This run uses the ASAP7 PDK with modified .lib files. The gates' delay, capacitance and power values were changed, so the results differ from those of the original ASAP7. The other PDK files (.lef, .gds, wire RC) are unchanged.

**config.mk**
```make
export PLATFORM = asap7
export DESIGN_NAME = lomuto_partition
export DESIGN_NICKNAME = d
export VERILOG_FILES = /design/src/rtl/lomuto_partition.sv
export SDC_FILE = /design/constraint.sdc
export NUM_CORES = 1
export LEC_CHECK = 0
export BUFFER_PORTS_ARGS = -buffer_cell BUFx2_ASAP7_75t_R
export CAP_MARGIN = 20
export CORE_MARGIN = 2.5
export CORE_UTILIZATION = 53
export CORNER = WC
export CTS_CLUSTER_SIZE = 10
export DETAILED_ROUTE_END_ITERATION = 6
export PLACE_DENSITY_LB_ADDON = 0.12
export SLEW_MARGIN = 5
export SYNTH_ARGS = -nofsm -noshare
export SYNTH_HDL_FRONTEND = slang
export SYNTH_SLANG_ARGS = --single-unit
export WC_NLDM_LIB_FILES = /design/modified/asap7sc7p5t_AO_RVT_SS_nldm_211120.lib /design/modified/asap7sc7p5t_INVBUF_RVT_SS_nldm_220122.lib /design/modified/asap7sc7p5t_OA_RVT_SS_nldm_211120.lib /design/modified/asap7sc7p5t_SIMPLE_RVT_SS_nldm_211120.lib /design/modified/asap7sc7p5t_SEQ_RVT_SS_nldm_220123.lib
```
**constraint.sdc**
```tcl
# times in ps, capacitances in fF
create_clock -name clock -period 3050 [get_ports clock]
set_input_delay 610 -clock clock [delete_from_list [all_inputs] [get_ports clock]]
set_output_delay 610 -clock clock [all_outputs]
set_load 2 [all_outputs]
```
**src/rtl/lomuto_partition.sv**
```systemverilog
// lomuto_partition
//   Single-pass Lomuto partition engine for the quicksort controller.
//   A start pulse in IDLE captures a packed array of 4-bit unsigned elements
//   and an inclusive range [lo_ind, hi_ind]. The engine then partitions that
//   range around a[hi_ind], doing one comparison per cycle. It returns the
//   rearranged array, the final pivot index and a one-cycle part_valid strobe.
//
// Ports
//   clock          rising-edge clock
//   reset          synchronous, active-high
//   array_in       ARR_WIDTH x 4-bit elements, element k at [4k+3:4k]
//   start          request strobe, honoured only in IDLE
//   lo_ind/hi_ind  inclusive range bounds; hi_ind is also the pivot index
//   pivot_ind_in   reserved; has no effect
//   array_out      working array (registered)
//   part_valid     high for one cycle when array_out/pivot_ind_out are final
//   pivot_ind_out  final pivot position (registered)

module lomuto_partition #(
    parameter int ARR_WIDTH = 4
) (
    input  logic                   clock,
    input  logic                   reset,
    input  logic [ARR_WIDTH*4-1:0] array_in,
    input  logic                   start,
    input  logic [3:0]             lo_ind,
    input  logic [3:0]             hi_ind,
    input  logic [3:0]             pivot_ind_in,
    output logic [ARR_WIDTH*4-1:0] array_out,
    output logic                   part_valid,
    output logic [3:0]             pivot_ind_out
);

    typedef enum logic [1:0] {IDLE, SCAN, FINAL, DONE} state_t;

    state_t                      state_q, state_d;
    logic [ARR_WIDTH-1:0][3:0]   arr_q, arr_d, arr_in_w;
    logic [3:0]                  lo_q, lo_d, hi_q, hi_d, pv_q, pv_d;
    logic [3:0]                  i_q, i_d, j_q, j_d, pidx_q, pidx_d;
    logic [3:0]                  a_i, a_j, a_hi, in_hi;
    logic                        degen;

    // lo is kept only as captured state; the reserved pivot input has no effect.
    logic unused_sigs;
    assign unused_sigs = ^{pivot_ind_in, lo_q};

    assign arr_in_w = array_in;

    // Element read muxes, built as compare-and-select loops so the 4-bit
    // indices work for any ARR_WIDTH without out-of-range selects.
    always_comb begin
        a_i   = '0;
        a_j   = '0;
        a_hi  = '0;
        in_hi = '0;
        for (int k = 0; k < ARR_WIDTH; k++) begin
            if (4'(k) == i_q)    a_i   = arr_q[k];
            if (4'(k) == j_q)    a_j   = arr_q[k];
            if (4'(k) == hi_q)   a_hi  = arr_q[k];
            if (4'(k) == hi_ind) in_hi = arr_in_w[k];
        end
    end

    // The range is degenerate when it is empty or falls outside the array.
    // Indices are widened by one bit so the test also works for ARR_WIDTH = 16.
    assign degen = (lo_ind >= hi_ind) ||
                   ({1'b0, hi_ind} >= 5'(ARR_WIDTH)) ||
                   ({1'b0, lo_ind} >= 5'(ARR_WIDTH));

    always_comb begin
        state_d = state_q;
        arr_d   = arr_q;
        lo_d    = lo_q;
        hi_d    = hi_q;
        pv_d    = pv_q;
        i_d     = i_q;
        j_d     = j_q;
        pidx_d  = pidx_q;
        case (state_q)
            IDLE: begin
                if (start) begin
                    arr_d = arr_in_w;
                    lo_d  = lo_ind;
                    hi_d  = hi_ind;
                    pv_d  = in_hi;
                    i_d   = lo_ind;
                    j_d   = lo_ind;
                    if (degen) begin
                        pidx_d  = lo_ind;
                        state_d = DONE;
                    end else begin
                        state_d = SCAN;
                    end
                end
            end
            SCAN: begin
                // Equal elements go to the left side. When i == j both
                // writes target the same slot with the same value.
                if (a_j <= pv_q) begin
                    for (int k = 0; k < ARR_WIDTH; k++) begin
                        if (4'(k) == j_q) arr_d[k] = a_i;
                        if (4'(k) == i_q) arr_d[k] = a_j;
                    end
                    i_d = i_q + 4'd1;
                end
                j_d = j_q + 4'd1;
                if (j_q == hi_q - 4'd1) state_d = FINAL;
            end
            FINAL: begin
                for (int k = 0; k < ARR_WIDTH; k++) begin
                    if (4'(k) == hi_q) arr_d[k] = a_i;
                    if (4'(k) == i_q)  arr_d[k] = a_hi;
                end
                pidx_d  = i_q;
                state_d = DONE;
            end
            DONE:    state_d = IDLE;
            default: state_d = IDLE;
        endcase
    end

    always_ff @(posedge clock) begin
        if (reset) begin
            state_q <= IDLE;
            arr_q   <= '0;
            lo_q    <= '0;
            hi_q    <= '0;
            pv_q    <= '0;
            i_q     <= '0;
            j_q     <= '0;
            pidx_q  <= '0;
        end else begin
            state_q <= state_d;
            arr_q   <= arr_d;
            lo_q    <= lo_d;
            hi_q    <= hi_d;
            pv_q    <= pv_d;
            i_q     <= i_d;
            j_q     <= j_d;
            pidx_q  <= pidx_d;
        end
    end

    assign array_out     = arr_q;
    assign pivot_ind_out = pidx_q;
    assign part_valid    = (state_q == DONE);

endmodule

```
**asap7_excerpts/config.mk**
```make
# Excerpt of asap7/config.mk
# A value set with ?= is a default, which the design's own settings replace.
export DONT_USE_CELLS          = *x1p*_ASAP7* *xp*_ASAP7*
export DONT_USE_CELLS          += SDF* ICG*
export IO_PLACER_H             ?= M4
export IO_PLACER_V             ?= M5
export MIN_ROUTING_LAYER       ?= M2
export MIN_CLK_ROUTING_LAYER   ?= M4
export MAX_ROUTING_LAYER       ?= M7
```
**asap7_excerpts/tech.lef**
```lef
# Excerpt of asap7/lef/asap7_tech_1x_201209.lef
LAYER M2
  TYPE ROUTING ;
  DIRECTION HORIZONTAL ;
  WIDTH 0.018 ;
  PITCH 0.045 0.036 ;
END M2
LAYER M3
  TYPE ROUTING ;
  DIRECTION VERTICAL ;
  PITCH 0.036 ;
  WIDTH 0.018 ;
END M3
LAYER M4
  TYPE ROUTING ;
  DIRECTION HORIZONTAL ;
  PITCH 0.048 ;
  WIDTH 0.024 ;
END M4
LAYER M5
  TYPE ROUTING ;
  DIRECTION VERTICAL ;
  PITCH 0.048 ;
  WIDTH 0.024 ;
END M5
LAYER M6
  TYPE ROUTING ;
  DIRECTION HORIZONTAL ;
  PITCH 0.064 ;
  WIDTH 0.032 ;
END M6
LAYER M7
  TYPE ROUTING ;
  DIRECTION VERTICAL ;
  PITCH 0.064 ;
  WIDTH 0.032 ;
  TYPE ROUTING ;
  DIRECTION VERTICAL ;
END M7
# Excerpt of asap7/lef/asap7sc7p5t_28_R_1x_220121a.lef
SITE asap7sc7p5t
  CLASS CORE ;
  SIZE 0.054 BY 0.270 ;
END asap7sc7p5t
```
**asap7_excerpts/setRC.tcl**
```tcl
# Excerpt of asap7/setRC.tcl
# kohm/um and fF/um, for estimates until the routed wires are extracted.
set_layer_rc -layer M2 -resistance 4.62311E-02 -capacitance 1.84542E-01
set_layer_rc -layer M3 -resistance 3.63251E-02 -capacitance 1.53955E-01
set_layer_rc -layer M4 -resistance 2.03083E-02 -capacitance 1.89434E-01
set_layer_rc -layer M5 -resistance 1.93005E-02 -capacitance 1.71593E-01
set_layer_rc -layer M6 -resistance 1.18619E-02 -capacitance 1.76146E-01
set_layer_rc -layer M7 -resistance 1.25311E-02 -capacitance 1.47030E-01
set_wire_rc -signal -resistance 3.23151E-02 -capacitance 1.73323E-01
set_wire_rc -clock -resistance 5.13971E-02 -capacitance 1.44549E-01
```
**asap7_excerpts/modified/cells.lib**
```liberty
/* modified .lib (not the original values) */
/* Excerpt of the modified library that the flow read. It holds, for a selection of cell families,
   the type with the most instances after synthesis (run 1). Some cells of the worst setup path
   after synthesis (run 1) are included. Some of that path's arcs have their delay table, with only
   the index points near the path's slews and loads. Of an arc's conditions, only those that set its
   delay on the path are kept. The other tables are samples, cut to their first index points. All
   files have the units and conditions of the first. Everything else is left out. */
/* /design/modified/asap7sc7p5t_AO_RVT_SS_nldm_211120.lib (modified) */
library (asap7sc7p5t_AO_RVT_SS_nldm_211120) {
  delay_model : table_lookup;
  capacitive_load_unit (1,ff);
  leakage_power_unit : "1pW";
  time_unit : "1ps";
  voltage_unit : "1V";
  nom_voltage : 0.63;
  lu_table_template (delay_template_7x7_x1) {
    variable_1 : input_net_transition;
    variable_2 : total_output_net_capacitance;
  }
  power_lut_template (power_template_7x7_x1) {
    variable_1 : input_transition_time;
    variable_2 : total_output_net_capacitance;
  }
  cell (AO21x1_ASAP7_75t_R) {
    area : 0.08748;
    leakage_power () {
      value : 1084.99;
    }
    pin (Y) {
      direction : output;
      function : "(A1 * A2) + (B)";
      max_capacitance : 46.08;
      timing () {
        related_pin : "A1";
        timing_sense : positive_unate;
        timing_type : combinational;
        cell_fall (delay_template_7x7_x1) {
          index_1 ("80, 160");
          index_2 ("1.44, 2.88, 5.76");
          values ( \
            "98.7337, 113.736, 140.966", \
            "121.091, 136.617, 163.911" \
          );
        }
      }
      timing () {
        related_pin : "B";
        timing_sense : positive_unate;
        timing_type : combinational;
        when : "(!A1 * A2)";
        cell_fall (delay_template_7x7_x1) {
          index_1 ("40, 80");
          index_2 ("0.72, 1.44");
          values ( \
            "72.8776, 81.4069", \
            "85.3764, 94.5239" \
          );
        }
      }
      internal_power () {
        related_pin : "B";
        when : "(!A1 * !A2)";
        rise_power (power_template_7x7_x1) {
          index_1 ("5, 10, 20");
          index_2 ("0.72, 1.44");
          values ( \
            "0.0866958, 0.0895398", \
            "0.0841845, 0.0871386", \
            "0.0795672, 0.082181" \
          );
        }
      }
    }
    pin (A1) {
      direction : input;
      capacitance : 0.607117;
      rise_capacitance : 0.607117;
      fall_capacitance : 0.598331;
    }
    pin (A2) {
      direction : input;
      capacitance : 0.623337;
      rise_capacitance : 0.623057;
      fall_capacitance : 0.623337;
    }
    pin (B) {
      direction : input;
      capacitance : 0.624386;
      rise_capacitance : 0.619902;
      fall_capacitance : 0.624386;
    }
  }
}
/* /design/modified/asap7sc7p5t_INVBUF_RVT_SS_nldm_220122.lib (modified) */
library (asap7sc7p5t_INVBUF_RVT_SS_nldm_211120) {
  lu_table_template (delay_template_7x7_x1) {
    variable_1 : input_net_transition;
    variable_2 : total_output_net_capacitance;
  }
  cell (BUFx2_ASAP7_75t_R) {
    area : 0.0729;
    leakage_power () {
      value : 810.937;
    }
    pin (Y) {
      direction : output;
      function : "A";
      max_capacitance : 92.16;
      timing () {
        related_pin : "A";
        timing_sense : positive_unate;
        timing_type : combinational;
        cell_rise (delay_template_7x7_x1) {
          index_1 ("5, 10, 20");
          index_2 ("5.76, 11.52, 23.04");
          values ( \
            "80.6991, 118.997, 194.783", \
            "84.4329, 122.899, 198.52", \
            "91.9218, 130.236, 206.089" \
          );
        }
        cell_fall (delay_template_7x7_x1) {
          index_1 ("20, 40");
          index_2 ("1.44, 2.88, 5.76, 11.52, 23.04");
          values ( \
            "67.5647, 77.0943, 93.2898, 123.019, 180.675", \
            "81.9779, 91.5233, 107.654, 137.075, 194.597" \
          );
        }
      }
    }
    pin (A) {
      direction : input;
      capacitance : 0.531825;
      rise_capacitance : 0.531825;
      fall_capacitance : 0.531694;
    }
  }
  cell (INVx1_ASAP7_75t_R) {
    area : 0.04374;
    leakage_power () {
      value : 459.653;
    }
    pin (Y) {
      direction : output;
      function : "!A";
      max_capacitance : 46.08;
      timing () {
        related_pin : "A";
        timing_sense : negative_unate;
        timing_type : combinational;
        cell_fall (delay_template_7x7_x1) {
          index_1 ("80, 160");
          index_2 ("1.44, 2.88");
          values ( \
            "57.7363, 78.8098", \
            "78.5269, 107.565" \
          );
        }
      }
    }
    pin (A) {
      direction : input;
      capacitance : 0.61928;
      rise_capacitance : 0.61928;
      fall_capacitance : 0.61858;
    }
  }
}
/* /design/modified/asap7sc7p5t_OA_RVT_SS_nldm_211120.lib (modified) */
library (asap7sc7p5t_OA_RVT_SS_nldm_211120) {
  lu_table_template (delay_template_7x7_x1) {
    variable_1 : input_net_transition;
    variable_2 : total_output_net_capacitance;
  }
  power_lut_template (power_template_7x7_x1) {
    variable_1 : input_transition_time;
    variable_2 : total_output_net_capacitance;
  }
  cell (OA211x2_ASAP7_75t_R) {
    area : 0.11664;
    leakage_power () {
      value : 1257.04;
    }
    pin (Y) {
      direction : output;
      function : "(A1 * B * C) + (A2 * B * C)";
      max_capacitance : 92.16;
      timing () {
        related_pin : "A1";
        timing_sense : positive_unate;
        timing_type : combinational;
        cell_fall (delay_template_7x7_x1) {
          index_1 ("10, 20, 40, 80");
          index_2 ("1.44, 2.88");
          values ( \
            "73.9481, 82.9824", \
            "77.2946, 86.3191", \
            "84.1914, 93.223", \
            "97.6294, 106.748" \
          );
        }
      }
      internal_power () {
        related_pin : "C";
        when : "(!A1 * A2 * B)";
        rise_power (power_template_7x7_x1) {
          index_1 ("5, 10, 20");
          index_2 ("1.44, 2.88");
          values ( \
            "0.144204, 0.147983", \
            "0.143526, 0.147316", \
            "0.142332, 0.146423" \
          );
        }
      }
    }
    pin (A1) {
      direction : input;
      capacitance : 0.457043;
      rise_capacitance : 0.454555;
      fall_capacitance : 0.457043;
    }
    pin (A2) {
      direction : input;
      capacitance : 0.486217;
      rise_capacitance : 0.486217;
      fall_capacitance : 0.485763;
    }
    pin (B) {
      direction : input;
      capacitance : 0.368591;
      rise_capacitance : 0.368591;
      fall_capacitance : 0.363534;
    }
    pin (C) {
      direction : input;
      capacitance : 0.378908;
      rise_capacitance : 0.378908;
      fall_capacitance : 0.371952;
    }
  }
}
/* /design/modified/asap7sc7p5t_SIMPLE_RVT_SS_nldm_211120.lib (modified) */
library (asap7sc7p5t_SIMPLE_RVT_SS_nldm_211120) {
  lu_table_template (delay_template_7x7_x1) {
    variable_1 : input_net_transition;
    variable_2 : total_output_net_capacitance;
  }
  cell (AND3x1_ASAP7_75t_R) {
    area : 0.08748;
    leakage_power () {
      value : 633.276;
    }
    pin (Y) {
      direction : output;
      function : "(A * B * C)";
      max_capacitance : 46.08;
      timing () {
        related_pin : "A";
        timing_sense : positive_unate;
        timing_type : combinational;
        cell_rise (delay_template_7x7_x1) {
          index_1 ("5, 10");
          index_2 ("0.72, 1.44");
          values ( \
            "38.8356, 45.9004", \
            "40.3015, 47.3246" \
          );
        }
      }
    }
    pin (A) {
      direction : input;
      capacitance : 0.790082;
      rise_capacitance : 0.787746;
      fall_capacitance : 0.790082;
    }
    pin (B) {
      direction : input;
      capacitance : 0.736032;
      rise_capacitance : 0.736032;
      fall_capacitance : 0.722857;
    }
    pin (C) {
      direction : input;
      capacitance : 0.734894;
      rise_capacitance : 0.734894;
      fall_capacitance : 0.719173;
    }
  }
  cell (MAJx2_ASAP7_75t_R) {
    area : 0.13122;
    leakage_power () {
      value : 1695.11;
    }
    pin (Y) {
      direction : output;
      function : "(A * B) + (A * C) + (B * C)";
      max_capacitance : 92.16;
      timing () {
        related_pin : "A";
        timing_sense : positive_unate;
        timing_type : combinational;
        cell_rise (delay_template_7x7_x1) {
          index_1 ("5, 10, 20");
          index_2 ("1.44, 2.88");
          values ( \
            "60.249, 71.439", \
            "63.1473, 74.3062", \
            "69.2217, 80.3561" \
          );
        }
      }
    }
    pin (A) {
      direction : input;
      capacitance : 0.783791;
      rise_capacitance : 0.783388;
      fall_capacitance : 0.783791;
    }
    pin (B) {
      direction : input;
      capacitance : 1.47518;
      rise_capacitance : 1.46334;
      fall_capacitance : 1.47518;
    }
    pin (C) {
      direction : input;
      capacitance : 1.2445;
      rise_capacitance : 1.2445;
      fall_capacitance : 1.24209;
    }
  }
  cell (NAND2x1_ASAP7_75t_R) {
    area : 0.08748;
    leakage_power () {
      value : 479.353;
    }
    pin (Y) {
      direction : output;
      function : "(!A) + (!B)";
      max_capacitance : 46.08;
      timing () {
        related_pin : "A";
        timing_sense : negative_unate;
        timing_type : combinational;
        cell_rise (delay_template_7x7_x1) {
          index_1 ("5, 10, 20");
          index_2 ("0.72, 1.44, 2.88");
          values ( \
            "26.1164, 34.3976, 50.611", \
            "28.9851, 37.3374, 53.6181", \
            "35.1574, 43.459, 59.7402" \
          );
        }
      }
    }
    pin (A) {
      direction : input;
      capacitance : 0.934148;
      rise_capacitance : 0.934148;
      fall_capacitance : 0.901344;
    }
    pin (B) {
      direction : input;
      capacitance : 0.933688;
      rise_capacitance : 0.933596;
      fall_capacitance : 0.933688;
    }
  }
  cell (NOR2x1_ASAP7_75t_R) {
    area : 0.08748;
    leakage_power () {
      value : 662.74;
    }
    pin (Y) {
      direction : output;
      function : "(!A * !B)";
      max_capacitance : 46.08;
      timing () {
        related_pin : "A";
        timing_sense : negative_unate;
        timing_type : combinational;
        cell_rise (delay_template_7x7_x1) {
          index_1 ("5, 10, 20");
          index_2 ("0.72, 1.44, 2.88");
          values ( \
            "28.4472, 37.9334, 56.6987", \
            "31.7767, 41.3333, 60.1757", \
            "37.5405, 47.1685, 66.1256" \
          );
        }
      }
    }
    pin (A) {
      direction : input;
      capacitance : 1.24107;
      rise_capacitance : 1.20528;
      fall_capacitance : 1.24107;
    }
    pin (B) {
      direction : input;
      capacitance : 1.26146;
      rise_capacitance : 1.26146;
      fall_capacitance : 1.25919;
    }
  }
  cell (OR2x2_ASAP7_75t_R) {
    area : 0.08748;
    pin (Y) {
      direction : output;
      function : "(A) + (B)";
      max_capacitance : 92.16;
      timing () {
        related_pin : "B";
        timing_sense : positive_unate;
        timing_type : combinational;
        cell_fall (delay_template_7x7_x1) {
          index_1 ("40, 80");
          index_2 ("1.44, 2.88");
          values ( \
            "90.5228, 100.96", \
            "110.412, 121.317" \
          );
        }
      }
    }
    pin (A) {
      direction : input;
      capacitance : 0.548719;
      rise_capacitance : 0.538986;
      fall_capacitance : 0.548719;
    }
    pin (B) {
      direction : input;
      capacitance : 0.564712;
      rise_capacitance : 0.564712;
      fall_capacitance : 0.563545;
    }
  }
  cell (OR3x1_ASAP7_75t_R) {
    area : 0.08748;
    leakage_power () {
      value : 624.905;
    }
    pin (Y) {
      direction : output;
      function : "(A) + (B) + (C)";
      max_capacitance : 46.08;
    }
    pin (A) {
      direction : input;
      capacitance : 0.637048;
      rise_capacitance : 0.637048;
      fall_capacitance : 0.636189;
    }
    pin (B) {
      direction : input;
      capacitance : 0.592647;
      rise_capacitance : 0.584998;
      fall_capacitance : 0.592647;
    }
    pin (C) {
      direction : input;
      capacitance : 0.593252;
      rise_capacitance : 0.582888;
      fall_capacitance : 0.593252;
    }
  }
  cell (XNOR2x2_ASAP7_75t_R) {
    area : 0.16038;
    leakage_power () {
      value : 2164.77;
    }
    pin (Y) {
      direction : output;
      function : "(A * B) + (!A * !B)";
      max_capacitance : 92.16;
      timing () {
        related_pin : "A";
        timing_sense : positive_unate;
        timing_type : combinational;
        when : "B";
        cell_rise (delay_template_7x7_x1) {
          index_1 ("5, 10, 20");
          index_2 ("1.44, 2.88");
          values ( \
            "47.0498, 55.7329", \
            "49.0024, 57.6885", \
            "52.8508, 61.521" \
          );
        }
      }
    }
    pin (A) {
      direction : input;
      capacitance : 1.09165;
      rise_capacitance : 1.09067;
      fall_capacitance : 1.09165;
    }
    pin (B) {
      direction : input;
      capacitance : 1.03914;
      rise_capacitance : 1.03914;
      fall_capacitance : 0.936114;
    }
  }
}
/* /design/modified/asap7sc7p5t_SEQ_RVT_SS_nldm_220123.lib (modified) */
library (asap7sc7p5t_SEQ_RVT_SS_nldm_220123) {
  lu_table_template (delay_template_7x7) {
    variable_1 : input_net_transition;
    variable_2 : total_output_net_capacitance;
  }
  power_lut_template (passive_power_template_7x1) {
    variable_1 : input_transition_time;
  }
  cell (DFFHQNx1_ASAP7_75t_R) {
    area : 0.2916;
    leakage_power () {
      value : 1448.19;
    }
    pin (QN) {
      direction : output;
      function : "IQN";
      max_capacitance : 46.08;
      timing () {
        related_pin : "CLK";
        timing_sense : non_unate;
        timing_type : rising_edge;
        cell_rise (delay_template_7x7) {
          index_1 ("5, 10, 20");
          index_2 ("0.72, 1.44");
          values ( \
            "124.697, 138.528", \
            "127.968, 141.789", \
            "134.629, 148.441" \
          );
        }
      }
    }
    pin (CLK) {
      direction : input;
      capacitance : 0.61636;
      rise_capacitance : 0.616262;
      fall_capacitance : 0.61636;
      internal_power () {
        when : "(!D * !QN)";
        fall_power (passive_power_template_7x1) {
          index_1 ("5, 10, 20");
          values ( \
            "0.266268, 0.265027, 0.26261" \
          );
        }
      }
    }
    pin (D) {
      direction : input;
      capacitance : 0.724122;
      rise_capacitance : 0.724122;
      fall_capacitance : 0.715747;
    }
    ff (IQN,IQNN) {
      clocked_on : "CLK";
      next_state : "!D";
    }
  }
}
```
# results with the modified .lib
# Word-level counts from Yosys, hierarchy flattened
# Index checks and enable logic that the tools add are counted.
# word_totals
reg_bits,38
out_inout_bits,21
word_cells,110
# op_classes
addsub,3
magnitude_cmp,4
eq_ne,28
muxes,46
reduce_logical,19
# op_table
cell,n
$mux 4,36
$pmux 16 s3,1
$eq 2x4->1 const A,8
$mux 16,2
$ne 3x3->1 const B,8
$pmux 4 s2,3
$reduce_and 5->1,4
$eq 1x4->1 const A,4
$logic_not 4->1,4
$add 4x1->4 const B,2
$ge 4x3->1 const B,2
$ne 2x2->1 const B,4
$pmux 2 s4,1
$mux 2,3
$reduce_and 2->1,3
$reduce_and 3->1,2
$eq 2x2->1 const B,2
$eq 4x4->1,1
$ge 4x4->1,1
$le 4x4->1,1
$reduce_bool 2->1,2
$sub 4x1->4 const B,1
$reduce_bool 3->1,1
$eq 2x1->1 const B,1
2 further kinds,3

# Depth between registers and ports, before layout
# Gate-level depths: netlist (run 1).
# logic_depth
ltp_word,9
ltp_mapped,11
depth_no_buf,7

# Worst setup path after synthesis (run 1)
# OpenSTA, ideal clock, no wires.
# synth_timing
path_kind,input -> register
start,input port start
end,"register arr_q, in the netlist array_out[4]"
t_arrival_ps,1304.4
t_required_ps,3030.3
setup_slack_ps,1726.0
cell_stages,8
n_path_buf,3
path_cell_list,BUFx2 INVx1 AO21x1 AO21x1 BUFx2 OR2x2 OA211x2 BUFx2
# synth_via
elab_chain_cells,2
# synth_rtl
element,line_no,text
from (decl),25,"input logic start,"
$ne 2x2->1 (no line),--,
$reduce_and 5->1 (no line),--,
to (signal assigned),134,arr_q <= arr_d;
to (decl),37,"logic [ARR_WIDTH-1:0][3:0] arr_q, arr_d, arr_in_w;"
# Every way passes these cells.
# A chain may end at the register's enable or synchronous reset.

# Worst setup path after layout (run 1)
# layout_timing
start,register j_q[0]
end,"register arr_q, in the netlist array_out[13]"
# layout_via
elab_chain_cells,8
# layout_rtl
element,line_no,text
from (decl),39,"logic [3:0] i_q, i_d, j_q, j_d, pidx_q, pidx_d;"
from (signal assigned),139,j_q <= j_d;
$logic_not 4->1,58,if (4'(k) == j_q) a_j = arr_q[k];
$mux 4 (4 in series),58,
$le 4x4->1 or $mux 4 (tied branches),"99, 102",
$ne 2x2->1 (no line) or $mux 16 (tied branches),--,
$reduce_and 5->1 (no line) or $pmux 16 s3 (tied branches),--,
# Parallel ways exist; a longest one is shown, timed or not. The select of a mux whose other input is x is not followed.

# The excerpt's cells in the synthesized netlist (run 1)
# synth_cells_by_type
lib_cell,n,area_um2
OA211x2,64,7.465
BUFx2,47,3.426
INVx1,47,2.056
AO21x1,42,3.674
DFFHQNx1,38,11.081
NAND2x1,37,3.237
OR3x1,23,2.012
AND3x1,22,1.925
OR2x2,12,1.050
NOR2x1,8,0.700
XNOR2x2,6,0.962
MAJx2,2,0.262
other types (20),121,14.740
all cells,469,52.590

# Worst setup path after synthesis (run 1), arc by arc
# OpenSTA, ideal clock, no wires.
# synth_path_start
path_kind,input -> register
port_arrival_ps,610.0
# synth_arcs
lib_cell,pins,edges,input_slew_ps,output_load_fF,cell_delay_ps,out_arrival_ps
BUFx2,A->Y,rise->rise,0.0,6.48,81.7,691.7
INVx1,A->Y,rise->fall,105.2,2.25,77.6,769.3
AO21x1,A1->Y,fall->fall,83.9,2.50,110.9,880.1
AO21x1,B->Y,fall->fall,63.7,0.53,77.9,958.1
BUFx2,A->Y,fall->fall,30.7,5.86,101.5,1059.6
OR2x2,B->Y,fall->fall,74.0,0.46,100.0,1159.6
OA211x2,A1->Y,fall->fall,30.0,0.53,75.0,1234.7
BUFx2,A->Y,fall->fall,29.6,0.72,69.7,1304.4
# synth_capture
t_arrival_ps,1304.4
t_required_ps,3030.3
setup_slack_ps,1726.0

# results with the modified .lib
==> flow_metrics.env, run 1 <==
export IMPL_place_ws_ps=1501
export IMPL_cp_startpoint="j_q[0]"
export IMPL_p_total_mw=0.06427
export IMPL_drv_slew=0
export IMPL_wl_um=1432
export IMPL_hold_violations=0
export IMPL_async_reset_ff_frac=0
export IMPL_fp_row_count=36
export IMPL_m3_length_um=607
export IMPL_gr_max_usage_layer="M2"
export IMPL_remaining_drc_errors=0
export IMPL_period_share=0.5279
export IMPL_cts_resized=0
export IMPL_antennaDiodeCount=0
export IMPL_hold_buffers=0
export IMPL_wire_per_inst_um=2.599
export IMPL_drv_cap=0
export IMPL_p_clk_frac=0.105
export IMPL_maxSlewHeadroom=0.1496
export IMPL_critPathMaxStageDelay_ps=262
export IMPL_synth_cells=469
export IMPL_track_usage=0.07300
export IMPL_m2_length_um=533
export IMPL_start_util=0.5475
export IMPL_min_period_ps=1610
export IMPL_nFillCells=551
export IMPL_grt_pass1_vias=3766
export IMPL_first_pass_iters=4
export IMPL_worstSetupPathType="register to register"
export IMPL_synth_area_um2=52.59
export IMPL_fin_nets=509
export IMPL_hpwl_um=1091
export IMPL_numCtsBuffers=5
export IMPL_finalClockSkew_ps=21.87
export IMPL_place_congestion=0.6173
export IMPL_p_leak_nw=333.9
export IMPL_endpoint_kind="register"
export IMPL_seq_area_frac_synth=0.2107
export IMPL_startpoint_type="register"
export IMPL_seqCellArea_um2=11.14
export IMPL_p_comb_frac=0.674
export IMPL_use_m2=0.1807
export IMPL_cts_root_buf="BUFx2"
export IMPL_die_w_um=14.96
export IMPL_r2r_cells=9
export IMPL_crit_fanout=16
export IMPL_crit_path_cell_trace="BUFx2, INVx1, AND4x1, AO221x1, AO22x1, OA211x2, BUFx2, OR2x2, OA211x2"
export IMPL_fin_ws_ps=1440
export IMPL_crit_path_end="array_out[13]"
export IMPL_drt_iter0_drc=155
export IMPL_ir_drop_uv=359.9
export IMPL_worstPathArrival_ps=1780
export IMPL_multi_input_area_um2=34.98
export IMPL_syn_avg_cell_area_um2=0.1121
export IMPL_grt_m3_usage=0.1264
export IMPL_clkTransAtPathRegs_ps=146
export IMPL_ys_types=32
export IMPL_fp_dieH_um=14.96
export IMPL_cts_tree="built"
export IMPL_grt_max_degree=23
export IMPL_outcome="completed"
export IMPL_clock_path_buffers=2
export IMPL_critPathSlowestCell="DFFHQNx2"
export IMPL_cts_setup_buffers=0
export IMPL_ys_warn_count=1
export IMPL_m4_usage=0.03242
export IMPL_power_density_nw_per_um2=1167
export IMPL_switching_share=0.5162
export IMPL_grt_overflow=0
export IMPL_r2r_end="array_out[13]"
export IMPL_cp_required_ps=3220
export IMPL_die_area_um2=223.8
export IMPL_vias_per_cell=8.356
export IMPL_grt_pass1_wl_um=2115
export IMPL_final_util=0.5733
export IMPL_syn_num_nets=500
export IMPL_ys_flop_type="DFFHQNx1"
export IMPL_seqPwrFrac=0.221
export IMPL_timing_rr_start="j_q[0]"
export IMPL_finalSetupViolCount=0
export IMPL_worst_slew_pin_slew_ps=272.1
export IMPL_antenna_left=0
export IMPL_route_m4_wl_um=247
export IMPL_drive_gt1_frac=0.4092
export IMPL_portBuffers=47
export IMPL_design_core_area_um2=96.05
export IMPL_syn2layout_area_growth_pct=4.713
export IMPL_insertion_delay_ps=202
export IMPL_p_int_mw=0.03076
export IMPL_yosys_register_bits=38
export IMPL_htreeDepth=2
export IMPL_vias=4604
export IMPL_fmax_mhz=621.1
export IMPL_ios=52
export IMPL_setup_tns_ps=0
export IMPL_grt_setup_unrepaired="false"
export IMPL_r2r_setup_slack_ps=1440
export IMPL_p_sw_mw=0.03317
export IMPL_clkSinkCount=38
export IMPL_hold_path_class="register to register"
## sequential cells by signal, summed over array words and instances (netlist names)
register       cells
array_out         16
hi_q               4
i_q                4
j_q                4
pivot_ind_out      4
pv_q               4
state_q            2
## cells in the final DEF (no fill, tap or decap)
cell      instances
OA221x2           3
AO32x1            2
AND3x1           22
AOI22x1           1
AOI21x1           6
OA211x2          64
NAND2x1          37
OR4x1             9
BUFx5             1
INVx3             1
AND4x1            5
DFFHQNx1         34
MAJx2             2
OR3x1            23
AO22x1            7
OAI21x1          20
OA21x2           24
OAI22x1           2
AND2x2            9
DFFHQNx2          4
AO221x1           9
AO222x2           2
AO21x1           42
AOI211x1          5
NOR2x1            8
OR2x2            12
INVx1            45
XNOR2x2           6
BUFx2            62
OR5x1             6
NAND2x2           1
XOR2x2            2
INVx2             3
## cell usage after synthesis (3+ instances only)
| cell type | n | area, um^2 |
|---|---|---|
| OA211x2 | 64 | 7.465 |
| BUFx2 | 47 | 3.426 |
| INVx1 | 47 | 2.056 |
| AO21x1 | 42 | 3.674 |
| DFFHQNx1 | 38 | 11.08 |
| NAND2x1 | 37 | 3.237 |
| OA21x2 | 24 | 2.449 |
| OR3x1 | 23 | 2.012 |
| AND3x1 | 22 | 1.925 |
| OAI21x1 | 20 | 2.333 |
| OR2x2 | 12 | 1.050 |
| AND2x2 | 9 | 0.7873 |
| AO221x1 | 9 | 1.312 |
| OR4x1 | 9 | 0.9185 |
| NOR2x1 | 8 | 0.6998 |
| AO22x1 | 7 | 0.9185 |
| AOI21x1 | 6 | 0.6998 |
| OR5x1 | 6 | 0.6998 |
| XNOR2x2 | 6 | 0.9623 |
| AND4x1 | 5 | 0.5103 |
| AOI211x1 | 5 | 0.8748 |
| BUFx6f | 5 | 0.7290 |
| OA221x2 | 3 | 0.6998 |
## per-layer routing
metal / part of all wire / up-vias
M7: 0 / -
M6: 0.0028 / 0
M5: 0.028 / 2
M4: 0.17 / 34
M3: 0.42 / 429
M2: 0.37 / 2424
M1: - / 1715
## worst min-delay path by stage
stage | startpoint | to | cells past startpoint
5_1_grt | pivot_ind_out[3] | pivot_ind_out[3] | 1
2_1_floorplan | pivot_ind_out[1] | pivot_ind_out[1] | 1
3_3_place_gp | pivot_ind_out[2] | pivot_ind_out[2] | 1
4_1_cts | pivot_ind_out[2] | pivot_ind_out[2] | 1
6_report | pivot_ind_out[2] | pivot_ind_out[2] | 1
3_5_place_dp | pivot_ind_out[3] | pivot_ind_out[3] | 1
## through the flow
stage | area [um^2] | cells | hold WS [ps]
final | 55.07 | 551 | 173.4
after floorplan | 52.59 | 469 | 171.0
after global placement | 54.46 | 543 | 175.9
after CTS | 55.07 | 551 | 176.3
after detailed placement | 54.46 | 543 | 177.7
after global routing | 55.07 | 551 | 184.8
## area by class of cell
type,count,area share
clock buffers,6,0.008737
inverters,47,0.03786
well taps,72,0.03813
repair buffers,57,0.07546
flip-flops and latches,38,0.2023
clock inverters,2,0.002383
multi-input cells,329,0.6352
## critical path, delay by kind of cell, from the launching register on
kind | cells | cell delay, ps
buffers and inverters | 3 | 552
flip-flops | 1 | 262
AO/OA/AOI/OAI | 4 | 476
AND/OR/NAND/NOR | 2 | 280
## cell families after synthesis
logic type | after synthesis | share of synthesized area
buffers and inverters | 102 | 0.1242
AND/OR/NAND/NOR | 132 | 0.2279
AO/OA/AOI/OAI | 187 | 0.4078
flip-flops | 38 | 0.2107
XOR/XNOR | 8 | 0.02440
adder cells (fa/ha/maj) | 2 | 0.004990
## power groups by stage
| stage | Combinational (mW) | Clock, mW | Sequential (mW) |
|---|---|---|---|
| 2_1_floorplan | 0.0389 | 0 | 0.0126 |
| 3_3_place_gp | 0.0425 | 0 | 0.0143 |
| 3_5_place_dp | 0.0427 | 0 | 0.0143 |
| 4_1_cts | 0.0430 | 0.00679 | 0.0141 |
| 5_1_grt | 0.0452 | 0.00706 | 0.0144 |
| 6_report | 0.0433 | 0.00676 | 0.0142 |
Note: power is estimated with default switching activity, not from simulation.
==> run 2: changes to the inputs <==
- clock period: 3050 -> 1530 ps (I/O delays scaled with it)
# results with the modified .lib
==> run 2 against run 1 <==
Effect of this change: first-iteration DRC count shrank 11%; maximum frequency grew 17%; flip-flop and latch count is the same; die area is the same; register-to-register slack lost 1300 ps; largest power group unchanged; sequential power grew 100%; combinational power grew 99%; clock skew grew 0.23 ps; global-route usage grew 0.21 points; non-clock buffer count grew 4; clock-buffer cell count shrank 1.
==> flow_metrics.env, run 2 (synthesis results as in run 1) <==
export IMPL_timing_rr_start="j_q[0]"
export IMPL_grt_overflow=0
export IMPL_crit_fanout=22
export IMPL_antennaDiodeCount=0
export IMPL_setup_tns_ps=0
export IMPL_hold_violations=0
export IMPL_power_density_nw_per_um2=2323
export IMPL_grt_setup_unrepaired="false"
export IMPL_worstSetupPathType="register to register"
export IMPL_period_share=0.8965
export IMPL_drv_cap=0
export IMPL_r2r_cells=8
export IMPL_clock_path_buffers=2
export IMPL_cts_root_buf="BUFx2"
export IMPL_grt_pass1_wl_um=2185
export IMPL_worstPathArrival_ps=1542
export IMPL_p_leak_nw=336.5
export IMPL_timing_hold_ws_ps=167.5
export IMPL_min_period_ps=1372
export IMPL_die_w_um=14.96
export IMPL_track_usage=0.07509
export IMPL_cts_resized=0
export IMPL_cts_setup_buffers=0
export IMPL_vias_per_cell=8.438
export IMPL_place_congestion=0.6244
export IMPL_grt_pass1_vias=4031
export IMPL_endpoint_kind="register"
export IMPL_cp_startpoint="j_q[0]"
export IMPL_startpoint_type="register"
export IMPL_cp_required_ps=1701
export IMPL_crit_path_cell_trace="INVx1, AND4x1, AO221x1, AO22x1, OA211x2, BUFx2, OR4x1, AND3x1"
export IMPL_maxSlewHeadroom=0.1590
export IMPL_drt_iter0_drc=138
export IMPL_ir_drop_uv=829.4
export IMPL_wl_um=1457
export IMPL_r2r_end="array_out[6]"
export IMPL_fin_nets=513
export IMPL_place_inst=547
export IMPL_cp_buffers_inverters=2
export IMPL_final_util=0.5762
export IMPL_final_cells=555
export IMPL_critPathTopFamily="compound AO/OA/AOI/OAI gates"
export IMPL_fp_dieH_um=14.96
export IMPL_remaining_drc_errors=0
export IMPL_critPathMaxStageDelay_ps=318
export IMPL_hold_buffers=0
export IMPL_syn2layout_area_growth_pct=5.240
export IMPL_numCtsBuffers=5
export IMPL_hpwl_um=1127
export IMPL_critPathSlowestCell="DFFHQNx2"
export IMPL_start_util=0.5475
export IMPL_fmax_mhz=729.1
export IMPL_design_core_area_um2=96.05
export IMPL_first_pass_iters=4
export IMPL_min_from="hi_ind[3]"
export IMPL_clkTransAtPathRegs_ps=153
export IMPL_htreeDepth=2
export IMPL_holdPathEnd="hi_q[3]"
export IMPL_finalSetupViolCount=0
export IMPL_worst_slew_pin_slew_ps=269.1
export IMPL_insertion_delay_ps=206
export IMPL_portBuffers=47
export IMPL_antenna_left=0
export IMPL_hold_path_class="primary input to register"
export IMPL_finalClockSkew_ps=22.10
export IMPL_fp_row_count=36
export IMPL_clkSinkCount=38
export IMPL_drv_slew=0
export IMPL_largest_register_ffs=16
export IMPL_whs_path_depth=2
export IMPL_die_area_um2=223.8
export IMPL_r2r_setup_slack_ps=158
export IMPL_ios=52
export IMPL_vias=4683
export IMPL_cts_tree="built"
export IMPL_wire_per_inst_um=2.625
export IMPL_final_common_cell="BUFx2"
export IMPL_drive_gt1_frac=0.4141
export IMPL_outcome="completed"
export IMPL_grt_max_degree=23
export IMPL_final_cell_mix="66 x BUFx2, 64 x OA211x2, 45 x INVx1, 42 x AO21x1, 37 x NAND2x1"
-- run 2: changes by cell type in the layout (fill, tap and decap cells not counted) --
cell	before	now
BUFx2	62	66
BUFx5	1	0
INVx2	3	2
INVx3	1	2
INVx4	0	1
-- run 2: area by class of cell --
type | count | area [um^2]
Clock inverter | 3 | 0.2333
Tap cell | 72 | 2.100
Clock buffer | 5 | 0.3645
Timing Repair Buffer | 61 | 4.447
Fill cell | 578 | 40.71
Inverter | 47 | 2.085
Multi-Input combinational cell | 329 | 34.98
Sequential cell | 38 | 11.14
-- run 2: worst max path at each step --
stage,depth (start not counted),end
6_report,8,array_out[6]
5_1_grt,4,part_valid
4_1_cts,4,part_valid
3_5_place_dp,9,array_out[6]
3_3_place_gp,9,array_out[6]
2_1_floorplan,9,array_out[11]
-- run 2: metrics by stage --
stage	cell area [um^2]	total power, mW	worst slack (ps)
after detailed placement	54.75	0.1138	209.2
after global placement	54.75	0.1132	218.6
after CTS	55.35	0.1276	164.3
after global routing	55.35	0.1334	118.2
after floorplan	52.59	0.1023	415.2
final	55.35	0.1286	158.4
-- run 2: metal layers --
metal	wire length, um	track usage
M4	252	0.03814
M3	623	0.1333
M2	543	0.1795
M7	0	0
M5	36	0.01553
M6	2	0
-- run 2: power breakdown --
group | internal (mW) | switching (mW)
Clock | 0.00299 | 0.0106
Combinational | 0.0384 | 0.0476
Sequential | 0.0197 | 0.00906
Total | 0.0611 | 0.0672
==> run 3: changes to the inputs <==
- clock period: 1530 -> 1240 ps (I/O delays scaled with it)
# results with the modified .lib
==> run 3 against run 2 <==
Effect of this change: sequential share of layout area shrank 0.61 points; via count up 1.9%; global-route usage grew 0.091 points; critical path type unchanged; largest power group unchanged.
==> flow_metrics.env, run 3 (synthesis results as in run 1) <==
export IMPL_ir_drop_uv=1043
export IMPL_hold_buffers=0
export IMPL_final_cell_mix="76 x BUFx2, 65 x OA211x2, 46 x INVx1, 42 x AO21x1, 37 x NAND2x1"
export IMPL_grt_setup_unrepaired="false"
export IMPL_antennaDiodeCount=0
export IMPL_hpwl_um=1149
export IMPL_track_usage=0.07600
export IMPL_final_util=0.5943
export IMPL_m4_usage=0.03381
export IMPL_min_period_ps=1186
export IMPL_endpoint_kind="register"
export IMPL_placed_area_um2=55.65
export IMPL_drt_iter0_drc=141
export IMPL_m3_length_um=672
export IMPL_grt_pass1_vias=4043
export IMPL_wire_per_inst_um=2.643
export IMPL_worstPathArrival_ps=1360
export IMPL_gr_max_usage_layer="M2"
export IMPL_finalSetupViolCount=0
export IMPL_route_m4_wl_um=258
export IMPL_setup_tns_ps=0
export IMPL_crit_fanout=11
export IMPL_timing_hold_ws_ps=114.5
export IMPL_final_common_cell="BUFx2"
export IMPL_use_m2=0.1801
export IMPL_power_density_nw_per_um2=2857
export IMPL_antenna_left=0
export IMPL_grt_max_degree=29
export IMPL_clkTransAtPathRegs_ps=151
export IMPL_first_pass_iters=4
export IMPL_startpoint_type="register"
export IMPL_wl_um=1520
export IMPL_vias=4774
export IMPL_finalClockSkew_ps=23.35
export IMPL_drv_cap=0
export IMPL_die_area_um2=223.8
export IMPL_insertion_delay_ps=205
export IMPL_die_w_um=14.96
export IMPL_htreeDepth=2
export IMPL_maxSlewHeadroom=0.2073
export IMPL_grt_m3_usage=0.1396
export IMPL_hold_violations=0
export IMPL_worst_slew_pin_slew_ps=253.7
export IMPL_whs_path_depth=2
export IMPL_fp_row_count=36
export IMPL_period_share=0.9566
export IMPL_portBuffers=47
export IMPL_grt_overflow=0
export IMPL_m2_length_um=547
export IMPL_clkSinkCount=38
export IMPL_vias_per_cell=8.303
export IMPL_r2r_cells=9
export IMPL_p_leak_nw=350.9
export IMPL_fp_dieH_um=14.96
export IMPL_place_congestion=0.6186
export IMPL_nFillCells=596
export IMPL_outcome="completed"
export IMPL_cts_tree="built"
export IMPL_numCtsBuffers=5
export IMPL_fin_nets=533
export IMPL_largest_register_ffs=16
export IMPL_final_cell_area_um2=57.08
export IMPL_ios=52
export IMPL_worstSetupPathType="register to register"
export IMPL_drive_gt1_frac=0.4354
export IMPL_cp_required_ps=1414
export IMPL_multi_input_area_um2=35.09
export IMPL_remaining_drc_errors=0
export IMPL_clock_path_buffers=2
export IMPL_syn2layout_area_growth_pct=8.539
export IMPL_start_util=0.5475
export IMPL_seqCellArea_um2=11.14
export IMPL_hold_path_class="primary input to register"
export IMPL_p_total_mw=0.1631
export IMPL_design_core_area_um2=96.05
export IMPL_fin_ws_ps=53.78
export IMPL_drv_slew=0
export IMPL_grt_pass1_wl_um=2208
export IMPL_fmax_mhz=843.0
export IMPL_place_inst=559
export IMPL_cts_root_buf="BUFx2"
export IMPL_place_ws_ps=35.05
export IMPL_final_cells=575
[run 3: cell count changes in the layout (fill, tap and decap cells not counted)]
cell	delta
BUFx2	+10
BUFx3	+7
INVx3	-2
BUFx4f	+1
BUFx5	+1
BUFx6f	+1
INVx1	+1
OA211x2	+1
[run 3: path summary, 6_finish.rpt]
kind	slack, ps	start	end
worst max register to register	54	j_q[0]	array_out[1]
worst min-delay path	115	hi_ind[3]	hi_q[3]
worst max-delay path	54	j_q[0]	array_out[1]
worst min register to register	173	pivot_ind_out[1]	pivot_ind_out[1]
[run 3: report_power, final]
group / switching, mW / total [mW] / internal, mW
combinational: 0.0624 / 0.112 / 0.0498
sequential: 0.00970 / 0.0340 / 0.0242
clock: 0.0124 / 0.0167 / 0.00426
total: 0.0845 / 0.163 / 0.0782
[run 3: timing repair]
action | in CTS | in global routing
setup buffers | 5 | 2
gates cloned | 0 | 1
endpoints found under the setup margin | 1 | 9
gates resized for setup | 0 | 3
pin swaps | 0 | 1
[run 3: critical path: stages, from the launching register on]
cell      delay (ps)
DFFHQNx2         251
BUFx3            121
NOR2x1            61
AO21x1            95
AO222x2          134
AO32x1           120
OA211x2          136
BUFx3            123
OAI21x1           37
OA211x2           72
[run 3: final cells by class]
| type | instances | share of cell area |
|---|---|---|
| multi-input cells | 330 | 0.6148 |
| flip-flops and latches | 38 | 0.1951 |
| repair buffers | 80 | 0.1060 |
| well taps | 72 | 0.03678 |
| inverters | 47 | 0.03653 |
| clock buffers | 6 | 0.008429 |
| clock inverters | 2 | 0.002299 |
[run 3: layer usage]
metal  up-vias  share of wire
M1        1766              -
M2        2511           0.36
M3         448           0.44
M4          43           0.17
M5           6          0.024
M6           0         0.0026
M7           -              0
